The PDK used here is IHP SG13G2 with a modified .lib file: the timing, capacitance and power values were changed, while the .lef, .gds and wire RC files are unchanged. All results below are for the modified .lib, and differ from what the original PDK gives.

==> src/rtl/fifo_ag_param.sv <==
// fifo_ag_param: parametrised first-word-fall-through valid/ready FIFO (any depth >= 2); a pushed word reaches the head one cycle later.
// dataInReady falls at full, during flush and while reset is high; define FIFOAG_HWM_EN to add the highWater occupancy tracker.
module fifo_ag_param #(
    parameter int DATA_WIDTH      = 32,
    parameter int FIFO_DEPTH      = 8,
    parameter int ALMOST_FULL_TH  = 6,
    parameter int ALMOST_EMPTY_TH = 2,
    localparam int CW             = $clog2(FIFO_DEPTH + 1)
) (
    input  logic                  clk,
    input  logic                  reset,
    input  logic                  flush,
    input  logic [DATA_WIDTH-1:0] dataIn,
    input  logic                  dataInValid,
    output logic                  dataInReady,
    output logic [DATA_WIDTH-1:0] dataOut,
    output logic                  dataOutValid,
    input  logic                  dataOutReady,
    output logic [CW-1:0]         fillLevel,
    output logic                  almostFull,
    output logic                  almostEmpty
`ifdef FIFOAG_HWM_EN
    ,
    output logic [CW-1:0]         highWater
`endif
);

    localparam int            PW      = (FIFO_DEPTH > 1) ? $clog2(FIFO_DEPTH) : 1;
    localparam logic [CW-1:0] DEPTH_C = CW'(FIFO_DEPTH);
    localparam logic [CW-1:0] AF_C    = CW'(ALMOST_FULL_TH);
    localparam logic [CW-1:0] AE_C    = CW'(ALMOST_EMPTY_TH);
    localparam logic [PW-1:0] LAST_C  = PW'(FIFO_DEPTH - 1);

    logic [DATA_WIDTH-1:0] mem_q [FIFO_DEPTH];
    logic [PW-1:0]         wr_ptr_q, wr_ptr_d;
    logic [PW-1:0]         rd_ptr_q, rd_ptr_d;
    logic [CW-1:0]         fill_q, fill_d;
    logic                  push;
    logic                  pop;

    // Ready depends on state and control only, so no valid->ready combinational loop.
    assign dataInReady  = !reset && !flush && (fill_q != DEPTH_C);
    assign dataOutValid = (fill_q != '0);
    assign dataOut      = dataOutValid ? mem_q[rd_ptr_q] : '0;
    assign push         = dataInValid && dataInReady;
    assign pop          = dataOutValid && dataOutReady;

    assign fillLevel    = fill_q;
    assign almostFull   = (fill_q >= AF_C);
    assign almostEmpty  = (fill_q <= AE_C);

    // Explicit wrap keeps non-power-of-two depths correct.
    function automatic logic [PW-1:0] ptr_inc(input logic [PW-1:0] p);
        return (p == LAST_C) ? '0 : p + PW'(1);
    endfunction

    always_comb begin
        wr_ptr_d = wr_ptr_q;
        rd_ptr_d = rd_ptr_q;
        fill_d   = fill_q;
        if (flush) begin
            wr_ptr_d = '0;
            rd_ptr_d = '0;
            fill_d   = '0;
        end else begin
            if (push) wr_ptr_d = ptr_inc(wr_ptr_q);
            if (pop)  rd_ptr_d = ptr_inc(rd_ptr_q);
            if (push && !pop)      fill_d = fill_q + CW'(1);
            else if (pop && !push) fill_d = fill_q - CW'(1);
        end
    end

    always_ff @(posedge clk or posedge reset) begin
        if (reset) begin
            wr_ptr_q <= '0;
            rd_ptr_q <= '0;
            fill_q   <= '0;
        end else begin
            wr_ptr_q <= wr_ptr_d;
            rd_ptr_q <= rd_ptr_d;
            fill_q   <= fill_d;
        end
    end

    always_ff @(posedge clk) begin
        if (push) mem_q[wr_ptr_q] <= dataIn;
    end

`ifdef FIFOAG_HWM_EN
    logic [CW-1:0] hwm_q, hwm_d;

    always_comb begin
        hwm_d = hwm_q;
        if (flush)                hwm_d = '0;
        else if (fill_d > hwm_q)  hwm_d = fill_d;
    end

    always_ff @(posedge clk or posedge reset) begin
        if (reset) hwm_q <= '0;
        else       hwm_q <= hwm_d;
    end

    assign highWater = hwm_q;
`else
    // Occupancy history is not kept in this build; fillLevel is the only occupancy output.
`endif

endmodule

==> config.mk <==
export PLATFORM = ihp-sg13g2
export DESIGN_NAME = fifo_ag_param
export DESIGN_NICKNAME = d
export VERILOG_FILES = /design/src/rtl/fifo_ag_param.sv
export SDC_FILE = /design/constraint.sdc
export NUM_CORES = 1
export LEC_CHECK = 0
export ABC_AREA = 1
export BUFFER_PORTS_ARGS = -buffer_cell sg13g2_buf_2
export CORE_ASPECT_RATIO = 1.4
export CORE_UTILIZATION = 61
export DETAILED_ROUTE_END_ITERATION = 8
export LIB_FILES = /design/modified/sg13g2_stdcell_typ_1p20V_25C.lib
export PLACE_DENSITY_LB_ADDON = 0.15
export REMOVE_ABC_BUFFERS = 1
export SYNTH_ARGS = -nofsm -noshare
export SYNTH_HDL_FRONTEND = slang
export SYNTH_SLANG_ARGS = --single-unit
==> constraint.sdc <==
create_clock -name clk -period 3.33 [get_ports clk]
set_clock_uncertainty 0.05 [all_clocks]
set_input_delay 0.1665 -clock clk [delete_from_list [all_inputs] [get_ports clk]]
set_output_delay 0.1665 -clock clk [all_outputs]
set_load 0.02 [all_outputs]
==> ihp-sg13g2_excerpts/config.mk <==
# From ihp-sg13g2/config.mk (excerpt)
# The design's config.mk overrides what is set with ?=.
export DONT_USE_CELLS += \
sg13g2_lgcp_1 \
sg13g2_sighold \
sg13g2_slgcp_1 \
sg13g2_dfrbp_2
export IO_PLACER_V ?= Metal2
export IO_PLACER_H ?= Metal3
export MIN_ROUTING_LAYER    ?= Metal2
export MAX_ROUTING_LAYER    ?= Metal5
==> ihp-sg13g2_excerpts/tech.lef <==
# From ihp-sg13g2/lef/sg13g2_tech.lef (excerpt)
LAYER Metal2
  TYPE ROUTING ;
  DIRECTION VERTICAL ;
  PITCH 0.48 ;
  WIDTH 0.20 ;
END Metal2
LAYER Metal3
  TYPE ROUTING ;
  DIRECTION HORIZONTAL ;
  PITCH 0.42 ;
  WIDTH 0.20 ;
END Metal3
LAYER Metal4
  TYPE ROUTING ;
  DIRECTION VERTICAL ;
  PITCH 0.48 ;
  WIDTH 0.20 ;
END Metal4
LAYER Metal5
  TYPE ROUTING ;
  DIRECTION HORIZONTAL ;
  PITCH 0.42 ;
  WIDTH 0.20 ;
END Metal5
# From ihp-sg13g2/lef/sg13g2_stdcell.lef (excerpt)
SITE CoreSite
  CLASS CORE ;
  SIZE 0.48 BY 3.78 ;
END CoreSite
==> ihp-sg13g2_excerpts/setRC.tcl <==
# From ihp-sg13g2/setRC.tcl (excerpt)
# kohm/um and pF/um, for estimates until the routed wires are extracted.
set_layer_rc -layer Metal2 -resistance 2.53519E-03 -capacitance 1.69121E-04
set_layer_rc -layer Metal3 -resistance 1.54329E-03 -capacitance 1.82832E-04
set_layer_rc -layer Metal4 -resistance 6.31424E-04 -capacitance 1.66454E-04
set_layer_rc -layer Metal5 -resistance 6.84051E-04 -capacitance 8.57431E-05
set_wire_rc -signal -resistance 2.07259E-03 -capacitance 1.73072E-04
set_wire_rc -clock -resistance 2.48603E-03 -capacitance 1.44812E-04
==> ihp-sg13g2_excerpts/modified/cells.lib <==
/* Modified .lib (not the original IHP SG13G2 values) */
/* Excerpt of the modified library that the flow read. Cells: for some kinds of gate, the type with
   the most total area after synthesis of the first run. It also covers part of the worst setup path
   after synthesis of the first run. Delay tables are given for some arcs of that path, cut to the
   rows and columns near its slews and loads. Further tables are examples, with their first few
   index points only. Everything else is left out. */
/* /design/modified/sg13g2_stdcell_typ_1p20V_25C.lib (modified) */
library (sg13g2_stdcell_typ_1p20V_25C) {
  delay_model : table_lookup;
  capacitive_load_unit (1,pf);
  leakage_power_unit : "1pW";
  time_unit : "1ns";
  voltage_unit : "1V";
  nom_voltage : 1.2;
  power_lut_template (POWER_7x7ds1) {
    variable_1 : input_transition_time;
    variable_2 : total_output_net_capacitance;
  }
  lu_table_template (TIMING_DELAY_7x7ds1) {
    variable_1 : input_net_transition;
    variable_2 : total_output_net_capacitance;
  }
  power_lut_template (passive_POWER_7x1ds1) {
    variable_1 : input_transition_time;
  }
  cell (sg13g2_a21o_1) {
    area : 12.7008;
    cell_leakage_power : 85.4798;
    pin (X) {
      direction : "output";
      function : "((A1*A2)+B1)";
      timing () {
        related_pin : "A1";
        timing_sense : positive_unate;
        timing_type : combinational;
        cell_rise (TIMING_DELAY_7x7ds1) {
          index_1 ("0.0186, 0.0966");
          index_2 ("0.001, 0.0234, 0.039");
          values ( \
            "0.124384, 0.233248, 0.301028", \
            "0.17963, 0.288687, 0.356435" \
          );
        }
      }
    }
    pin (A1) {
      direction : "input";
      capacitance : 0.00315239;
      rise_capacitance : 0.00314358;
      fall_capacitance : 0.00316122;
    }
    pin (A2) {
      direction : "input";
      capacitance : 0.00325651;
      rise_capacitance : 0.00330761;
      fall_capacitance : 0.0032054;
    }
    pin (B1) {
      direction : "input";
      capacitance : 0.00305269;
      rise_capacitance : 0.00312731;
      fall_capacitance : 0.00297808;
    }
  }
  cell (sg13g2_buf_4) {
    area : 14.5152;
    cell_leakage_power : 172.051;
    pin (X) {
      direction : "output";
      function : "A";
    }
    pin (A) {
      direction : "input";
      capacitance : 0.00322087;
      rise_capacitance : 0.0033575;
      fall_capacitance : 0.00308425;
    }
  }
  cell (sg13g2_buf_8) {
    area : 23.5872;
    pin (X) {
      direction : "output";
      function : "A";
      timing () {
        related_pin : "A";
        timing_sense : positive_unate;
        timing_type : combinational;
        cell_fall (TIMING_DELAY_7x7ds1) {
          index_1 ("0.0186, 0.0966, 0.174");
          index_2 ("0.001, 0.1872");
          values ( \
            "0.117256, 0.239166", \
            "0.186368, 0.310529", \
            "0.232383, 0.360568" \
          );
        }
      }
    }
    pin (A) {
      direction : "input";
      capacitance : 0.00745223;
      rise_capacitance : 0.0075767;
      fall_capacitance : 0.00732777;
    }
  }
  cell (sg13g2_dfrbpq_1) {
    area : 48.9888;
    cell_leakage_power : 367.572;
    pin (Q) {
      direction : "output";
      function : "IQ";
      timing () {
        related_pin : "CLK";
        timing_sense : non_unate;
        timing_type : rising_edge;
        cell_rise (TIMING_DELAY_7x7ds1) {
          index_1 ("0.0186, 0.0966");
          index_2 ("0.0234, 0.039, 0.0648");
          values ( \
            "0.350058, 0.418498, 0.532052", \
            "0.410329, 0.478952, 0.591941" \
          );
        }
      }
    }
    pin (CLK) {
      direction : "input";
      capacitance : 0.0025758;
      rise_capacitance : 0.0027615;
      fall_capacitance : 0.00235916;
      internal_power () {
        rise_power (passive_POWER_7x1ds1) {
          index_1 ("0.0186, 0.0966, 0.174");
          values ( \
            "0.0109363, 0.0105539, 0.01058" \
          );
        }
      }
    }
    pin (D) {
      direction : "input";
      capacitance : 0.00132025;
      rise_capacitance : 0.00131086;
      fall_capacitance : 0.00132964;
    }
    pin (RESET_B) {
      direction : "input";
      capacitance : 0.00473059;
      rise_capacitance : 0.00473983;
      fall_capacitance : 0.00472289;
    }
    ff (IQ,IQN) {
      clear : "RESET_B'";
      clocked_on : "CLK";
      next_state : "D";
    }
  }
  cell (sg13g2_inv_1) {
    area : 5.4432;
    cell_leakage_power : 39.062;
    pin (Y) {
      direction : "output";
      function : "!(A)";
    }
    pin (A) {
      direction : "input";
      capacitance : 0.0028101;
      rise_capacitance : 0.00286082;
      fall_capacitance : 0.0027594;
    }
  }
  cell (sg13g2_inv_2) {
    area : 7.2576;
    pin (Y) {
      direction : "output";
      function : "!(A)";
      timing () {
        related_pin : "A";
        timing_sense : negative_unate;
        timing_type : combinational;
        cell_fall (TIMING_DELAY_7x7ds1) {
          index_1 ("0.0186, 0.0966, 0.174, 0.3294");
          index_2 ("0.001, 0.0468");
          values ( \
            "0.0219746, 0.091017", \
            "0.043457, 0.148906", \
            "0.054562, 0.192011", \
            "0.0684947, 0.256383" \
          );
        }
      }
    }
    pin (A) {
      direction : "input";
      capacitance : 0.00556138;
      rise_capacitance : 0.00566087;
      fall_capacitance : 0.00546188;
    }
  }
  cell (sg13g2_nand2_1) {
    area : 7.2576;
    cell_leakage_power : 58.4968;
    pin (Y) {
      direction : "output";
      function : "!(A*B)";
      internal_power () {
        related_pin : "B";
        rise_power (POWER_7x7ds1) {
          index_1 ("0.0186, 0.0966, 0.174");
          index_2 ("0.001, 0.0234, 0.039");
          values ( \
            "0.00174552, 0.00187754, 0.00185545", \
            "0.00160901, 0.00175573, 0.00176038", \
            "0.00171311, 0.00170054, 0.00173375" \
          );
        }
      }
    }
    pin (A) {
      direction : "input";
      capacitance : 0.00285707;
      rise_capacitance : 0.00289836;
      fall_capacitance : 0.00281578;
    }
    pin (B) {
      direction : "input";
      capacitance : 0.00294834;
      rise_capacitance : 0.00306507;
      fall_capacitance : 0.0028316;
    }
  }
  cell (sg13g2_nand2_2) {
    area : 10.8864;
    pin (Y) {
      direction : "output";
      function : "!(A*B)";
      timing () {
        related_pin : "A";
        timing_sense : negative_unate;
        timing_type : combinational;
        cell_rise (TIMING_DELAY_7x7ds1) {
          index_1 ("0.0186, 0.0966");
          index_2 ("0.001, 0.0468, 0.078");
          values ( \
            "0.0235115, 0.0996971, 0.149576", \
            "0.0448177, 0.148755, 0.200364" \
          );
        }
      }
    }
    pin (A) {
      direction : "input";
      capacitance : 0.0055357;
      rise_capacitance : 0.00562738;
      fall_capacitance : 0.00544404;
    }
    pin (B) {
      direction : "input";
      capacitance : 0.005656;
      rise_capacitance : 0.00589279;
      fall_capacitance : 0.00541921;
    }
  }
  cell (sg13g2_nand3_1) {
    area : 9.072;
    pin (Y) {
      direction : "output";
      function : "!(A*B*C)";
      timing () {
        related_pin : "A";
        timing_sense : negative_unate;
        timing_type : combinational;
        cell_fall (TIMING_DELAY_7x7ds1) {
          index_1 ("0.0186, 0.0966");
          index_2 ("0.001, 0.0234");
          values ( \
            "0.050519, 0.207279", \
            "0.0798337, 0.249643" \
          );
        }
      }
    }
    pin (A) {
      direction : "input";
      capacitance : 0.00285097;
      rise_capacitance : 0.00288658;
      fall_capacitance : 0.00281536;
    }
    pin (B) {
      direction : "input";
      capacitance : 0.0029794;
      rise_capacitance : 0.00308376;
      fall_capacitance : 0.00287503;
    }
    pin (C) {
      direction : "input";
      capacitance : 0.00294938;
      rise_capacitance : 0.00306925;
      fall_capacitance : 0.00282951;
    }
  }
  cell (sg13g2_nor2_1) {
    area : 7.2576;
    cell_leakage_power : 49.7541;
    pin (Y) {
      direction : "output";
      function : "!(A+B)";
    }
    pin (A) {
      direction : "input";
      capacitance : 0.00322312;
      rise_capacitance : 0.00319291;
      fall_capacitance : 0.00325333;
    }
    pin (B) {
      direction : "input";
      capacitance : 0.0030942;
      rise_capacitance : 0.00317234;
      fall_capacitance : 0.00301606;
    }
  }
  cell (sg13g2_nor2_2) {
    area : 10.8864;
    pin (Y) {
      direction : "output";
      function : "!(A+B)";
      timing () {
        related_pin : "B";
        timing_sense : negative_unate;
        timing_type : combinational;
        cell_rise (TIMING_DELAY_7x7ds1) {
          index_1 ("0.0186, 0.0966, 0.174, 0.3294");
          index_2 ("0.001, 0.0234, 0.039");
          values ( \
            "0.0416216, 0.133085, 0.194267", \
            "0.0691238, 0.178544, 0.2411", \
            "0.0832756, 0.216561, 0.284649", \
            "0.102902, 0.274696, 0.357361" \
          );
        }
      }
    }
    pin (A) {
      direction : "input";
      capacitance : 0.00615152;
      rise_capacitance : 0.00610306;
      fall_capacitance : 0.00619998;
    }
    pin (B) {
      direction : "input";
      capacitance : 0.00594058;
      rise_capacitance : 0.00609619;
      fall_capacitance : 0.00578496;
    }
  }
  cell (sg13g2_o21ai_1) {
    area : 9.072;
    cell_leakage_power : 98.7792;
    pin (Y) {
      direction : "output";
      function : "!((A1+A2)*B1)";
      timing () {
        related_pin : "A2";
        timing_sense : negative_unate;
        timing_type : combinational;
        cell_rise (TIMING_DELAY_7x7ds1) {
          index_1 ("0.0186, 0.0966, 0.174");
          index_2 ("0.001, 0.0234");
          values ( \
            "0.0982528, 0.363492", \
            "0.147668, 0.423347", \
            "0.182351, 0.481816" \
          );
        }
      }
      internal_power () {
        related_pin : "B1";
        rise_power (POWER_7x7ds1) {
          index_1 ("0.0186, 0.0966");
          index_2 ("0.001, 0.0234");
          values ( \
            "0.0017434, 0.00227209", \
            "0.00158552, 0.00202911" \
          );
        }
      }
    }
    pin (A1) {
      direction : "input";
      capacitance : 0.00296696;
      rise_capacitance : 0.00304848;
      fall_capacitance : 0.00288545;
    }
    pin (A2) {
      direction : "input";
      capacitance : 0.00293973;
      rise_capacitance : 0.00310424;
      fall_capacitance : 0.00277522;
    }
    pin (B1) {
      direction : "input";
      capacitance : 0.00282447;
      rise_capacitance : 0.00290367;
      fall_capacitance : 0.00274528;
    }
  }
  cell (sg13g2_tiehi) {
    area : 7.2576;
    cell_leakage_power : 52.2595;
    pin (L_HI) {
      direction : "output";
      function : "1";
    }
  }
  cell (sg13g2_xnor2_1) {
    area : 14.5152;
    cell_leakage_power : 148.023;
    pin (Y) {
      direction : "output";
      function : "!(A^B)";
      timing () {
        related_pin : "A";
        timing_sense : non_unate;
        timing_type : combinational;
        cell_rise (TIMING_DELAY_7x7ds1) {
          index_1 ("0.0186, 0.0966, 0.174");
          index_2 ("0.001, 0.0234");
          values ( \
            "0.0674512, 0.231155", \
            "0.101603, 0.271043", \
            "0.122819, 0.305495" \
          );
        }
      }
    }
    pin (A) {
      direction : "input";
      capacitance : 0.00517205;
      rise_capacitance : 0.00520258;
      fall_capacitance : 0.00514151;
    }
    pin (B) {
      direction : "input";
      capacitance : 0.00468125;
      rise_capacitance : 0.00470084;
      fall_capacitance : 0.00466165;
    }
  }
}
Results with the modified .lib:
Use of the excerpt's cells after synthesis of the first run
{ "synth_cells_by_type": {"columns": ["cell_type", "count", "area_um2"], "rows": [
  ["dfrbpq_1", 266, 13031.0],
  ["o21ai_1", 379, 3438.3],
  ["nand2_1", 327, 2373.2],
  ["nand3_1", 92, 834.6],
  ["inv_1", 102, 555.2],
  ["nor2_1", 61, 442.7],
  ["buf_4", 29, 420.9],
  ["buf_8", 11, 259.5],
  ["a21o_1", 15, 190.5],
  ["nand2_2", 5, 54.4],
  ["nor2_2", 2, 21.8],
  ["inv_2", 2, 14.5],
  ["xnor2_1", 1, 14.5],
  ["tiehi", 1, 7.3],
  ["other types (6)", 217, 1923.3],
  ["total", 1510, 23581.8]
]} }

Slew, load and delay along the worst setup path after synthesis of the first run
No wires, ideal clock.
{ "synth_path_start": {"kind": "register to register", "launch_clk_at_ns": 0.0000} }
{ "synth_arcs": {"columns": ["cell_type", "arc", "edges", "in_slew_ns", "load_pF", "arc_delay_ns"], "rows": [
  ["dfrbpq_1", "CLK to Q", "rise to rise", 0.0000, 0.0276, 0.3540],
  ["buf_8", "A to X", "rise to rise", 0.1894, 0.0157, 0.2378],
  ["nor2_1", "A to Y", "rise to fall", 0.0553, 0.0054, 0.0665],
  ["nand2_2", "A to Y", "fall to rise", 0.0531, 0.0058, 0.0422],
  ["nand3_1", "A to Y", "rise to fall", 0.0464, 0.0150, 0.1622],
  ["nor2_2", "B to Y", "fall to rise", 0.1695, 0.0175, 0.1794],
  ["inv_2", "A to Y", "rise to fall", 0.1511, 0.0086, 0.0725],
  ["nor2_2", "B to Y", "fall to rise", 0.0516, 0.0120, 0.1019],
  ["nand2_2", "A to Y", "rise to fall", 0.0962, 0.0096, 0.0819],
  ["buf_8", "A to X", "fall to fall", 0.0619, 0.0507, 0.1885],
  ["buf_8", "A to X", "fall to fall", 0.0662, 0.0278, 0.1772],
  ["o21ai_1", "A2 to Y", "fall to rise", 0.0511, 0.0013, 0.1226]
]} }
{ "synth_path_end": {"arrival_time_ns": 1.7865, "t_required_ns": 3.0590, "slack_ns": 1.2726} }

Results with the modified .lib:
==> qor.txt, run 1 <==
share of layout cells above drive strength 1 -> 0.0888
Hold Violations, Final -> 0
Rel. slew slack -> 0.816
core region area -> 38200 µm²
worst r2r src -> fillLevel[3]
most area-hungry cell type in the Yosys netlist -> dfrbpq_1
n_diodes -> 0
clk buf depth -> 3
# IOs -> 77
Final Power -> 8.49 mW
Max FO, Critical Path -> 7
flop and latch count out of synthesis -> 266
CP max-delay cell -> buf_2
Max Cap Viol -> 0
delay-heaviest family, CP -> buffers and inverters
Worst Hold Class -> input pin to flop
Fmax -> 0.324 GHz
R2R Path End -> mem_q[7][5]
num rows -> 61
Worst R2R Path Depth -> 11
grt ovf -> 0
yosys warns -> 1
Critical Path RT -> 3.11 ns
setup TNS -> 0 ns
input/output buffers -> 76
first-pass GRT wire length -> 72300 µm
Starting Density -> 0.618
Compound-Gate Fraction of Synth Area -> 0.160
XOR/XNOR Fraction of Synth Area -> 0.000616
post-DR wirelength/cell -> 23.2 µm
multiplexer share of the synthesized area -> 0
well tap count -> 0
crit path launch type -> flop
pin count of the biggest net entering global routing -> 9
GR Util All Layers -> 0.113
VDD IR max -> 0.00407 V
GPL Wtd Cong -> 0.473
Cell Pwr Density -> 296 nW/µm²
First-pass DRT Iterations -> 4
remaining antenna violation count -> 0
ranking of synthesized cells by area -> dfrbpq_1, o21ai_1, nand2_1
Die Y -> 268 µm
total wire length -> 45900 µm
Final period util -> 0.927
most common cell in the netlist -> o21ai_1
hold endpoint -> mem_q[3][27]
min cycle time layout -> 3.09 ns
CTS tree -> done
hold path depth -> 3
Worst-path clk slew -> 0.05 ns
DR iter-0 viols -> 688
top post-synthesis cells by count -> o21ai_1, nand2_1, dfrbpq_1, nand2b_1, inv_1
DR vias -> 11200
Yosys cell types -> 20
largest family of logic cells by synthesized area -> simple AND/OR/NAND/NOR gates
Slew Limit Fails -> 0
Mean Syn Cell Area -> 15.6 µm²
Post-Syn Instances -> 1510
initial antenna violation count -> 0
CTS buffer count -> 43
Mapped Area -> 23600 µm²
CP Cell Sequence -> inv_2, buf_1, buf_2, nand3_1, o21ai_1, a21o_1, nand2_1, inv_1, buf_2
sequential area share after synthesis -> 0.553
Area Overhead vs Synth -> 21.9%
LEAKAGE -> 601 nW
vias in the first global route -> 11100
CP dominant cell by count -> buf_2
root buffer cell -> buf_8
run status -> finished, final reports clean
final net count -> 2013
Crit path buffers/inverters -> 5
worst-margin pin slew -> 0.462 ns
ys flop type -> dfrbpq_1
die area -> 53800 µm²
Worst EP arrival -> 2.87 ns
chip width -> 201 µm
Worst-Skew Late Latency -> 0.62 ns
top cell type's share of synthesized area -> 0.553
pins over their fanout limit -> 0
Final setup viols -> 0
CP Capture Type -> primary output
reg2reg setup slack -> 0.49 ns
Simple-Gate Fraction of Synth Area -> 0.210
CP startpoint -> rd_ptr_q[0]
number of remaining DRC errors -> 0
detail-routed via count per cell -> 5.67
htree depth -> 3
# clock sinks -> 266
Critical Setup Path Class -> flop to primary output
Min-Delay Startpoint -> dataIn[27]
crit-path max cell delay -> 0.46 ns
postcts setup bufs -> 0
hpwl dp -> 33200 µm
[kinds of logic after synthesis]
kind of cell | Yosys count
simple gates | 621
compound gates | 409
flops | 266
buf+inv | 212
xor+xnor | 1
other cells | 1
[area by class of cell]
| type | instances | area (µm²) |
|---|---|---|
| fill | 1738 | 9450 |
| tie | 256 | 1860 |
| multi-input combinational | 1031 | 8730 |
| clock buffer | 50 | 2070 |
| sequential | 266 | 13000 |
| timing repair buffer | 274 | 2480 |
| inverter | 104 | 570 |
[sequential cells by signal, summed over array words and instances (netlist names)]
name / count
fillLevel: 4
mem_q: 256
rd_ptr_q: 3
wr_ptr_q: 3
[cells in the final DEF, fill, tap and decap left out, drive strengths merged]
cell / netlist / routed
o21ai: 379 / 379
nand2: 332 / 332
buf: 108 / 295
dfrbpq: 266 / 266
tiehi: 1 / 256
nand2b: 132 / 132
inv: 104 / 104
nand3: 92 / 92
nor2: 63 / 63
dlygate4sd3: 0 / 29
a21oi: 15 / 15
a21o: 15 / 15
xnor2: 1 / 1
nor3: 1 / 1
nor2b: 1 / 1
[per-layer routing]
metal   up-vias  wire length [µm]  share of wire  global-route usage
Metal5        -                27        0.00059                   0
Metal4        4              1900          0.041             0.00120
Metal3      311             19000           0.41               0.172
Metal2     5102             25000           0.54               0.287
Metal1     5818                 -              -                   -
[power breakdown]
part           internal (mW)  switching, mW
registers               4.67          0.116
logic                  0.437          0.836
clock network           1.53          0.899
total                   6.64           1.85
[tightest hold or removal path: stages]
cell and delay [ns]:
buf_2 0.10, inv_1 0.20, o21ai_1 0.17
[stage by stage]
step / area (µm²) / instances / hold slack, ns / util / worst slack (ns)
2_1_floorplan: 24200 / 1657 / 0.207 / - / -3.04
3_3_place_gp: 26100 / 1902 / 0.389 / 0.684 / 0.663
3_5_place_dp: 26100 / 1902 / 0.396 / 0.684 / 0.507
4_1_cts: 28700 / 1980 / 0.00605 / 0.750 / 0.0127
5_1_grt: 28700 / 1981 / 0.00925 / 0.753 / -0.000337
6_report: 28700 / 1981 / 0.0207 / 0.753 / 0.244
[worst max-delay path by stage]
stage                        to  cells after the start
floorplan           dataOut[17]                      7
global placement    dataOut[22]                      8
detailed placement  mem_q[7][5]                     11
CTS                 dataOut[10]                     10
global route        dataOut[27]                      9
finish              dataOut[20]                      9
[repair_timing]
action / in CTS / in global routing
gates resized for setup: 5 / 28
hold endpoints to repair: 144 / 1
endpoints found under the setup margin: 6 / 28
hold buffers: 28 / 1
Note: power is estimated with default switching activity, not from simulation.
==> run 2, diff against run 1 <==
--- a/config.mk
+++ b/config.mk
@@ -5,7 +5,6 @@
 export SDC_FILE = /design/constraint.sdc
 export NUM_CORES = 1
 export LEC_CHECK = 0
-export ABC_AREA = 1
 export BUFFER_PORTS_ARGS = -buffer_cell sg13g2_buf_2
 export CORE_ASPECT_RATIO = 1.4
 export CORE_UTILIZATION = 61
Results with the modified .lib:
==> run 2 against run 1 <==
  * Non-clock buffer count decreased by 74
  * Final cell count down 37%
  * Clock power is essentially flat
  * First-iteration DRC count decreased by 70%
  * Clock-buffer cell count did not move
  * Worst hold slack improved by 0.030 ns
  * Combinational power fell by 66%
  * Sequential power down 4.8%
  * Via count down 37%
  * Routed wire length down 21%
==> qor.txt, run 2 <==
root buffer cell -> buf_8
worst r2r src -> fillLevel[2]
hold path depth -> 5 (+2)
RSZ-0062 raised after global routing -> yes
GRT Metal2 Usage -> 0.229 (-0.0585)
Seq pwr share -> 0.616 (+0.052)
area of placed instances -> 24800 µm² (-4.9%)
share of layout cells above drive strength 1 -> 0.120 (+0.0313)
sequential area share after synthesis -> 0.558 (+0.00511)
Final setup viols -> 0 (unchanged)
hold_ws -> 0.0507 ns (+0.0300 ns)
vias in the first global route -> 7927 (-29%)
number of remaining DRC errors -> 0 (unchanged)
ranking of synthesized cells by area -> dfrbpq_1, mux2_1, mux4_1
n_diodes -> 0 (unchanged)
Crit path buffers/inverters -> 3 (-2)
Max Cap Viol -> 0 (unchanged)
max FFs per register -> 256 (unchanged)
most common cell in the netlist -> dfrbpq_1
Comb power frac -> 0.058 (-0.092)
VDD IR max -> 0.00274 V (-33%)
Min-Delay Startpoint -> dataInValid
pins over their fanout limit -> 0 (unchanged)
die area -> 53400 µm² (-0.77%)
Hold Violations, Final -> 0 (unchanged)
ys flop type -> dfrbpq_1
Critical Setup Path Class -> flop to primary output
CP max-delay cell -> dfrbpq_1
R2R Path End -> mem_q[7][5]
CP Cell Sequence -> buf_4, buf_2, mux4_1, nand2b_1, a21oi_1, buf_2
flop and latch count out of synthesis -> 266 (unchanged)
htree depth -> 3 (unchanged)
CP dominant cell by count -> buf_2
Final period util -> 0.973 (+0.0461)
Clk pwr share -> 0.326 (+0.040)
Fmax -> 0.309 GHz (-4.7%)
worst-margin pin slew -> 0.726 ns (+0.264 ns)
Critical Path RT -> 3.11 ns (about the same)
Post-Syn Instances -> 852 (-44%)
Storage cell area -> 13000 µm² (unchanged)
input/output buffers -> 76 (unchanged)
LEAKAGE -> 672 nW (+12%)
well tap count -> 0 (unchanged)
CTS buffer count -> 43 (unchanged)
Worst-path clk slew -> 0.05 ns (about the same)
area of the multi-input gates -> 8590 µm² (-1.6%)
Worst-Skew Late Latency -> 0.62 ns (about the same)
Starting Density -> 0.624 (+0.00635)
DR iter-0 viols -> 205 (-70%)
Worst EP arrival -> 3.02 ns (+0.15 ns)
delay-heaviest family, CP -> buffers and inverters
Worst R2R Path Depth -> 6 (-5)
Worst Hold Class -> input pin to flop
GPL Wtd Cong -> 0.496 (+4.8%)
# fillers -> 1468 (-16%)
Area Overhead vs Synth -> 17.8%
CTS tree -> done
Die Y -> 267 µm (-0.40%)
pin count of the biggest net entering global routing -> 9 (unchanged)
top post-synthesis cells by count -> dfrbpq_1, mux2_1, mux4_1, buf_1, nand2_1
DR vias -> 7115 (-37%)
internal power -> 6.29 mW (-5.3%)
yosys warns -> 1 (unchanged)
core region area -> 37400 µm² (-1.9%)
most area-hungry cell type in the Yosys netlist -> dfrbpq_1
hpwl dp -> 26100 µm (-21%)
detail-routed via count per cell -> 5.66 (-0.20%)
First-pass DRT Iterations -> 4 (unchanged)
final net count -> 1289 (-36%)
Rel. slew slack -> 0.711 (-0.105)
min cycle time layout -> 3.24 ns (+0.154 ns)
initial antenna violation count -> 0 (unchanged)
CP Capture Type -> primary output
crit path launch type -> flop
routing usage on Metal3 -> 0.139 (-0.0326)
clk buf depth -> 3 (unchanged)
Mapped Area -> 23400 µm² (-0.92%)
post-DR wirelength/cell -> 28.8 µm (+24%)
grt ovf -> 0 (unchanged)
# clock sinks -> 266 (unchanged)
most flop-heavy register -> mem_q
first-pass GRT wire length -> 56300 µm (-22%)
chip width -> 200 µm (-0.38%)
total wire length -> 36100 µm (-21%)
Cell Pwr Density -> 269 nW/µm² (-8.9%)
run status -> finished, final reports clean
final instance area -> 27500 µm² (-4.2%)
GRT busiest layer -> Metal2
Max FO, Critical Path -> 8 (+1)
most frequent cells in the layout -> dfrbpq_1, mux2_1, tiehi
Slew Limit Fails -> 0 (unchanged)
remaining antenna violation count -> 0 (unchanged)
Yosys cell types -> 32 (+60%)
Mean Syn Cell Area -> 27.4 µm² (+76%)
switching power -> 1.12 mW (-39%)
hold endpoint -> wr_ptr_q[1]
most common cell after layout, fill and taps aside -> dfrbpq_1
GR Util All Layers -> 0.0901 (-0.0225)
reg2reg setup slack -> 0.38 ns (-0.11 ns)
GR Util Metal4 -> 0 (-0.00120)
# IOs -> 77 (unchanged)
num rows -> 60 (-1.6%)
top cell type's share of synthesized area -> 0.558 (+0.00511)
crit-path max cell delay -> 0.55 ns (+0.09 ns)
Switching Share -> 0.151 (-0.0666)
[run 2: worst min-delay path: stages]
cell     delay, ns
buf_2         0.15
nand2_1       0.12
nor2_1        0.08
xnor2_1       0.10
nor2_1        0.04
[run 2: power by group through the flow]
stage / registers [mW] / logic (mW) / clock network [mW]
finish: 4.56 / 0.431 / 2.42
global route: 4.58 / 0.472 / 2.55
CTS: 4.56 / 0.427 / 2.44
detailed placement: 4.63 / 0.403 / 0
global placement: 4.63 / 0.398 / 0
floorplan: 4.61 / 0.328 / 0
[run 2: repair_timing]
action                                  4_1_cts  5_1_grt
setup buffers                                 0        3
endpoints found under the hold margin       265        0
endpoints found under the setup margin       11       20
resized for setup                             3        2
hold buffers                                 36        0
[run 2: kinds of logic (layout without fill, tap and decap cells)]
group           count (synthesis)  after routing  share of synthesized area
mux                           323            323                      0.305
flops                         266            266                      0.558
simple gates                  111            111                     0.0423
buf+inv                       105            255                     0.0745
compound gates                 39             39                     0.0153
xor+xnor                        7              7                    0.00435
other cells                     1            256                   0.000311
[run 2: layer usage]
metal	vias up	wire, µm
Metal1	3879	-
Metal5	-	0
Metal2	3213	20900
Metal4	0	119
Metal3	23	15100
[run 2: cell type report]
type | count | share of cell area
flip-flops and latches | 266 | 0.473
repair buffers | 200 | 0.0709
clock buffers | 50 | 0.0753
multi-input cells | 480 | 0.312
inverters | 5 | 0.000989
tie cells | 256 | 0.0675
[run 2: how the worst max path moves through the flow]
stage                       from      endpoint  slack, ns  cells past startpoint
floorplan            rd_ptr_q[2]    dataOut[0]      -0.97                      3
global placement    fillLevel[2]  mem_q[2][25]       0.55                      6
detailed placement  fillLevel[2]  mem_q[7][22]       0.43                      6
CTS                  rd_ptr_q[2]    dataOut[6]       0.05                      6
global route         rd_ptr_q[2]    dataOut[6]      -0.11                      6
finish               rd_ptr_q[2]    dataOut[6]       0.09                      6
[run 2: metrics by stage]
stage	TNS, ns	total power [mW]	util	instances	worst slack (ns)
2_1_floorplan	-33.41	4.94	-	1007	-0.969
3_3_place_gp	0	5.03	0.663	1168	0.553
3_5_place_dp	0	5.03	0.663	1168	0.430
4_1_cts	0	7.43	0.734	1254	0.0454
5_1_grt	-0.601	7.59	0.735	1257	-0.111
6_report	0	7.41	0.735	1257	0.0904
==> run 3, diff against run 2 <==
--- a/config.mk
+++ b/config.mk
@@ -7,7 +7,7 @@
 export LEC_CHECK = 0
 export BUFFER_PORTS_ARGS = -buffer_cell sg13g2_buf_2
 export CORE_ASPECT_RATIO = 1.4
-export CORE_UTILIZATION = 61
+export CORE_UTILIZATION = 60
 export DETAILED_ROUTE_END_ITERATION = 8
 export LIB_FILES = /design/modified/sg13g2_stdcell_typ_1p20V_25C.lib
 export PLACE_DENSITY_LB_ADDON = 0.15
==> constraint.sdc (replaced) <==
create_clock -name clk -period 3.1 [get_ports clk]
set_clock_uncertainty 0.05 [all_clocks]
set_input_delay 0.155 -clock clk [delete_from_list [all_inputs] [get_ports clk]]
set_output_delay 0.155 -clock clk [all_outputs]
set_load 0.02 [all_outputs]
Results with the modified .lib:
==> run 3 against run 2 <==
  * Core utilization decreased by 1.2 points
  * Setup slack improved by 0.047 ns
  * Combinational power is 7.2% higher
  * Non-clock buffer count up 9
  * Cell area is 0.55% higher
  * Clock-buffer cell count unchanged
  * Clock power up 8%
  * Routed wire length increased by 2.9%
  * Flip-flop and latch count is the same
  * Global-route usage is 0.21 points higher
==> qor.txt, run 3 (synthesized netlist as in run 2, its figures left out) <==
run status -> finished, final reports clean
final worst slack -> 0.138 ns (+0.0473 ns)
switching power -> 1.21 mW (+8.0%)
GPL Wtd Cong -> 0.510 (+2.8%)
number of remaining DRC errors -> 0 (unchanged)
pins over their fanout limit -> 0 (unchanged)
First-pass DRT Iterations -> 4 (unchanged)
vias in the first global route -> 8060 (+1.7%)
total wire length -> 37200 µm (+2.9%)
Critical Path RT -> 2.89 ns (-0.22 ns)
first-pass GRT wire length -> 57800 µm (+2.5%)
core region area -> 38300 µm² (+2.3%)
final instance area -> 27700 µm² (+0.55%)
hpwl dp -> 26900 µm (+3.0%)
GR Util All Layers -> 0.0922 (+0.00210)
Max FO, Critical Path -> 6 (-2)
remaining antenna violation count -> 0 (unchanged)
Area Overhead vs Synth -> 18.5%
htree depth -> 3 (unchanged)
DR vias -> 7144 (+0.41%)
initial antenna violation count -> 0 (unchanged)
Clk pwr share -> 0.327 (about the same)
detail-routed via count per cell -> 5.64 (-0.31%)
Switching Share -> 0.152 (+0.000672)
clk buf depth -> 3 (unchanged)
post-placement cell count -> 1171 (+0.26%)
internal power -> 6.76 mW (+7.5%)
most common cell after layout, fill and taps aside -> dfrbpq_1
Hold Violations, Final -> 0 (unchanged)
reg2reg setup slack -> 0.33 ns (-0.05 ns)
Worst-Skew Late Latency -> 0.63 ns (about the same)
DR iter-0 viols -> 315 (+54%)
Slew Limit Fails -> 0 (unchanged)
# clock sinks -> 266 (unchanged)
# IOs -> 77 (unchanged)
# fillers -> 1519 (+3.5%)
n_diodes -> 0 (unchanged)
crit-path max cell delay -> 0.45 ns (-0.10 ns)
RSZ-0062 raised after global routing -> yes
Critical Setup Path Class -> flop to primary output
Worst-path clk slew -> 0.05 ns (about the same)
pre-CTS WS -> 0.191 ns (-0.239 ns)
CP Capture Type -> primary output
CTS buffer count -> 43 (unchanged)
die area -> 54200 µm² (+1.4%)
Cell Pwr Density -> 288 nW/µm² (+6.9%)
final net count -> 1298 (+0.70%)
grt ovf -> 0 (unchanged)
most flop-heavy register -> mem_q
VDD IR max -> 0.00168 V (-39%)
Fmax -> 0.338 GHz
Seq pwr share -> 0.615 (about the same)
Worst EP arrival -> 2.76 ns (-0.26 ns)
share of layout cells above drive strength 1 -> 0.131 (+0.0110)
post-DR wirelength/cell -> 29.4 µm (+2.2%)
input/output buffers -> 76 (unchanged)
chip width -> 202 µm (+0.68%)
Rel. slew slack -> 0.777 (+0.0664)
num rows -> 61 (+1.7%)
Final setup viols -> 0 (unchanged)
max FFs per register -> 256 (unchanged)
area of placed instances -> 24900 µm² (+0.16%)
LEAKAGE -> 716 nW (+6.5%)
Starting Density -> 0.610 (-0.0138)
most frequent cells in the layout -> dfrbpq_1, mux2_1, tiehi
crit path launch type -> flop
CP max-delay cell -> dfrbpq_1
well tap count -> 0 (unchanged)
worst-margin pin slew -> 0.559 ns (-0.167 ns)
pin count of the biggest net entering global routing -> 9 (unchanged)
root buffer cell -> buf_8
Final period util -> 0.956
Comb power frac -> 0.058 (about the same)
Final Non-Filler Cells -> 1266 (+0.72%)
min cycle time layout -> 2.96 ns
Max Cap Viol -> 0 (unchanged)
Worst Hold Class -> flop to flop
CTS tree -> done
Die Y -> 268 µm (+0.72%)
CP Cell Sequence -> buf_4, buf_1, mux4_1, nand2_1, a21oi_1, buf_2
run 3: final cells by class:
type / count / area (µm²) / share of cell area
flip-flops and latches: 266 / 13000 / 0.471
multi-input cells: 480 / 8590 / 0.310
repair buffers: 209 / 2100 / 0.0760
clock buffers: 50 / 2070 / 0.0749
tie cells: 256 / 1860 / 0.0671
inverters: 5 / 27.2 / 0.000983
run 3: worst paths after layout:
check | start | to | depth (start not counted)
worst max-delay path | rd_ptr_q[2] | dataOut[19] | 6
worst min-delay path | mem_q[6][17] | mem_q[6][17] | 1
worst max register to register | fillLevel[2] | mem_q[6][21] | 6
worst min register to register | mem_q[6][17] | mem_q[6][17] | 1
max in group asynchronous | reset | wr_ptr_q[0] | 4
min in group asynchronous | reset | fillLevel[0] | 3
run 3: critical path, delay by kind of cell (launching register included):
kind	cells	cell delay, ns
AND/OR/NAND/NOR	1	0.08
AO/OA/AOI/OAI	1	0.24
flip-flops	1	0.45
multiplexers	1	0.32
buffers and inverters	3	1.06
run 3: repair_timing:
action | in CTS | in global routing
resized for setup | 7 | 10
endpoints found under the hold margin | 266 | 0
hold buffers | 37 | 0
cloned | 0 | 0
pin swaps | 1 | 1
setup buffers | 4 | 4
endpoints found under the setup margin | 22 | 27
run 3: power groups by stage:
| stage | Clock (mW) | Combinational [mW] | Sequential (mW) |
|---|---|---|---|
| final | 2.61 | 0.462 | 4.90 |
| after global routing | 2.76 | 0.505 | 4.91 |
| after CTS | 2.63 | 0.457 | 4.90 |
| after detailed placement | 0 | 0.431 | 4.98 |
| after global placement | 0 | 0.425 | 4.97 |
| after floorplan | 0 | 0.352 | 4.95 |
run 3: stage by stage:
stage | utilization | TNS, ns | total power [mW] | hold slack, ns
floorplan | - | -47.99 | 5.30 | 0.190
global placement | 0.649 | 0 | 5.40 | 0.426
detailed placement | 0.649 | 0 | 5.41 | 0.428
CTS | 0.721 | 0 | 7.99 | 0.452
global route | 0.723 | -0.123 | 8.18 | 0.460
finish | 0.723 | 0 | 7.97 | 0.445
run 3: layer usage:
metal / up-vias / track usage / wire length (µm) / share of wire
Metal5: - / 0 / 0 / 0
Metal3: 59 / 0.139 / 15600 / 0.42
Metal1: 3890 / - / - / -
Metal4: 0 / 0.00115 / 667 / 0.018
Metal2: 3195 / 0.241 / 20900 / 0.56
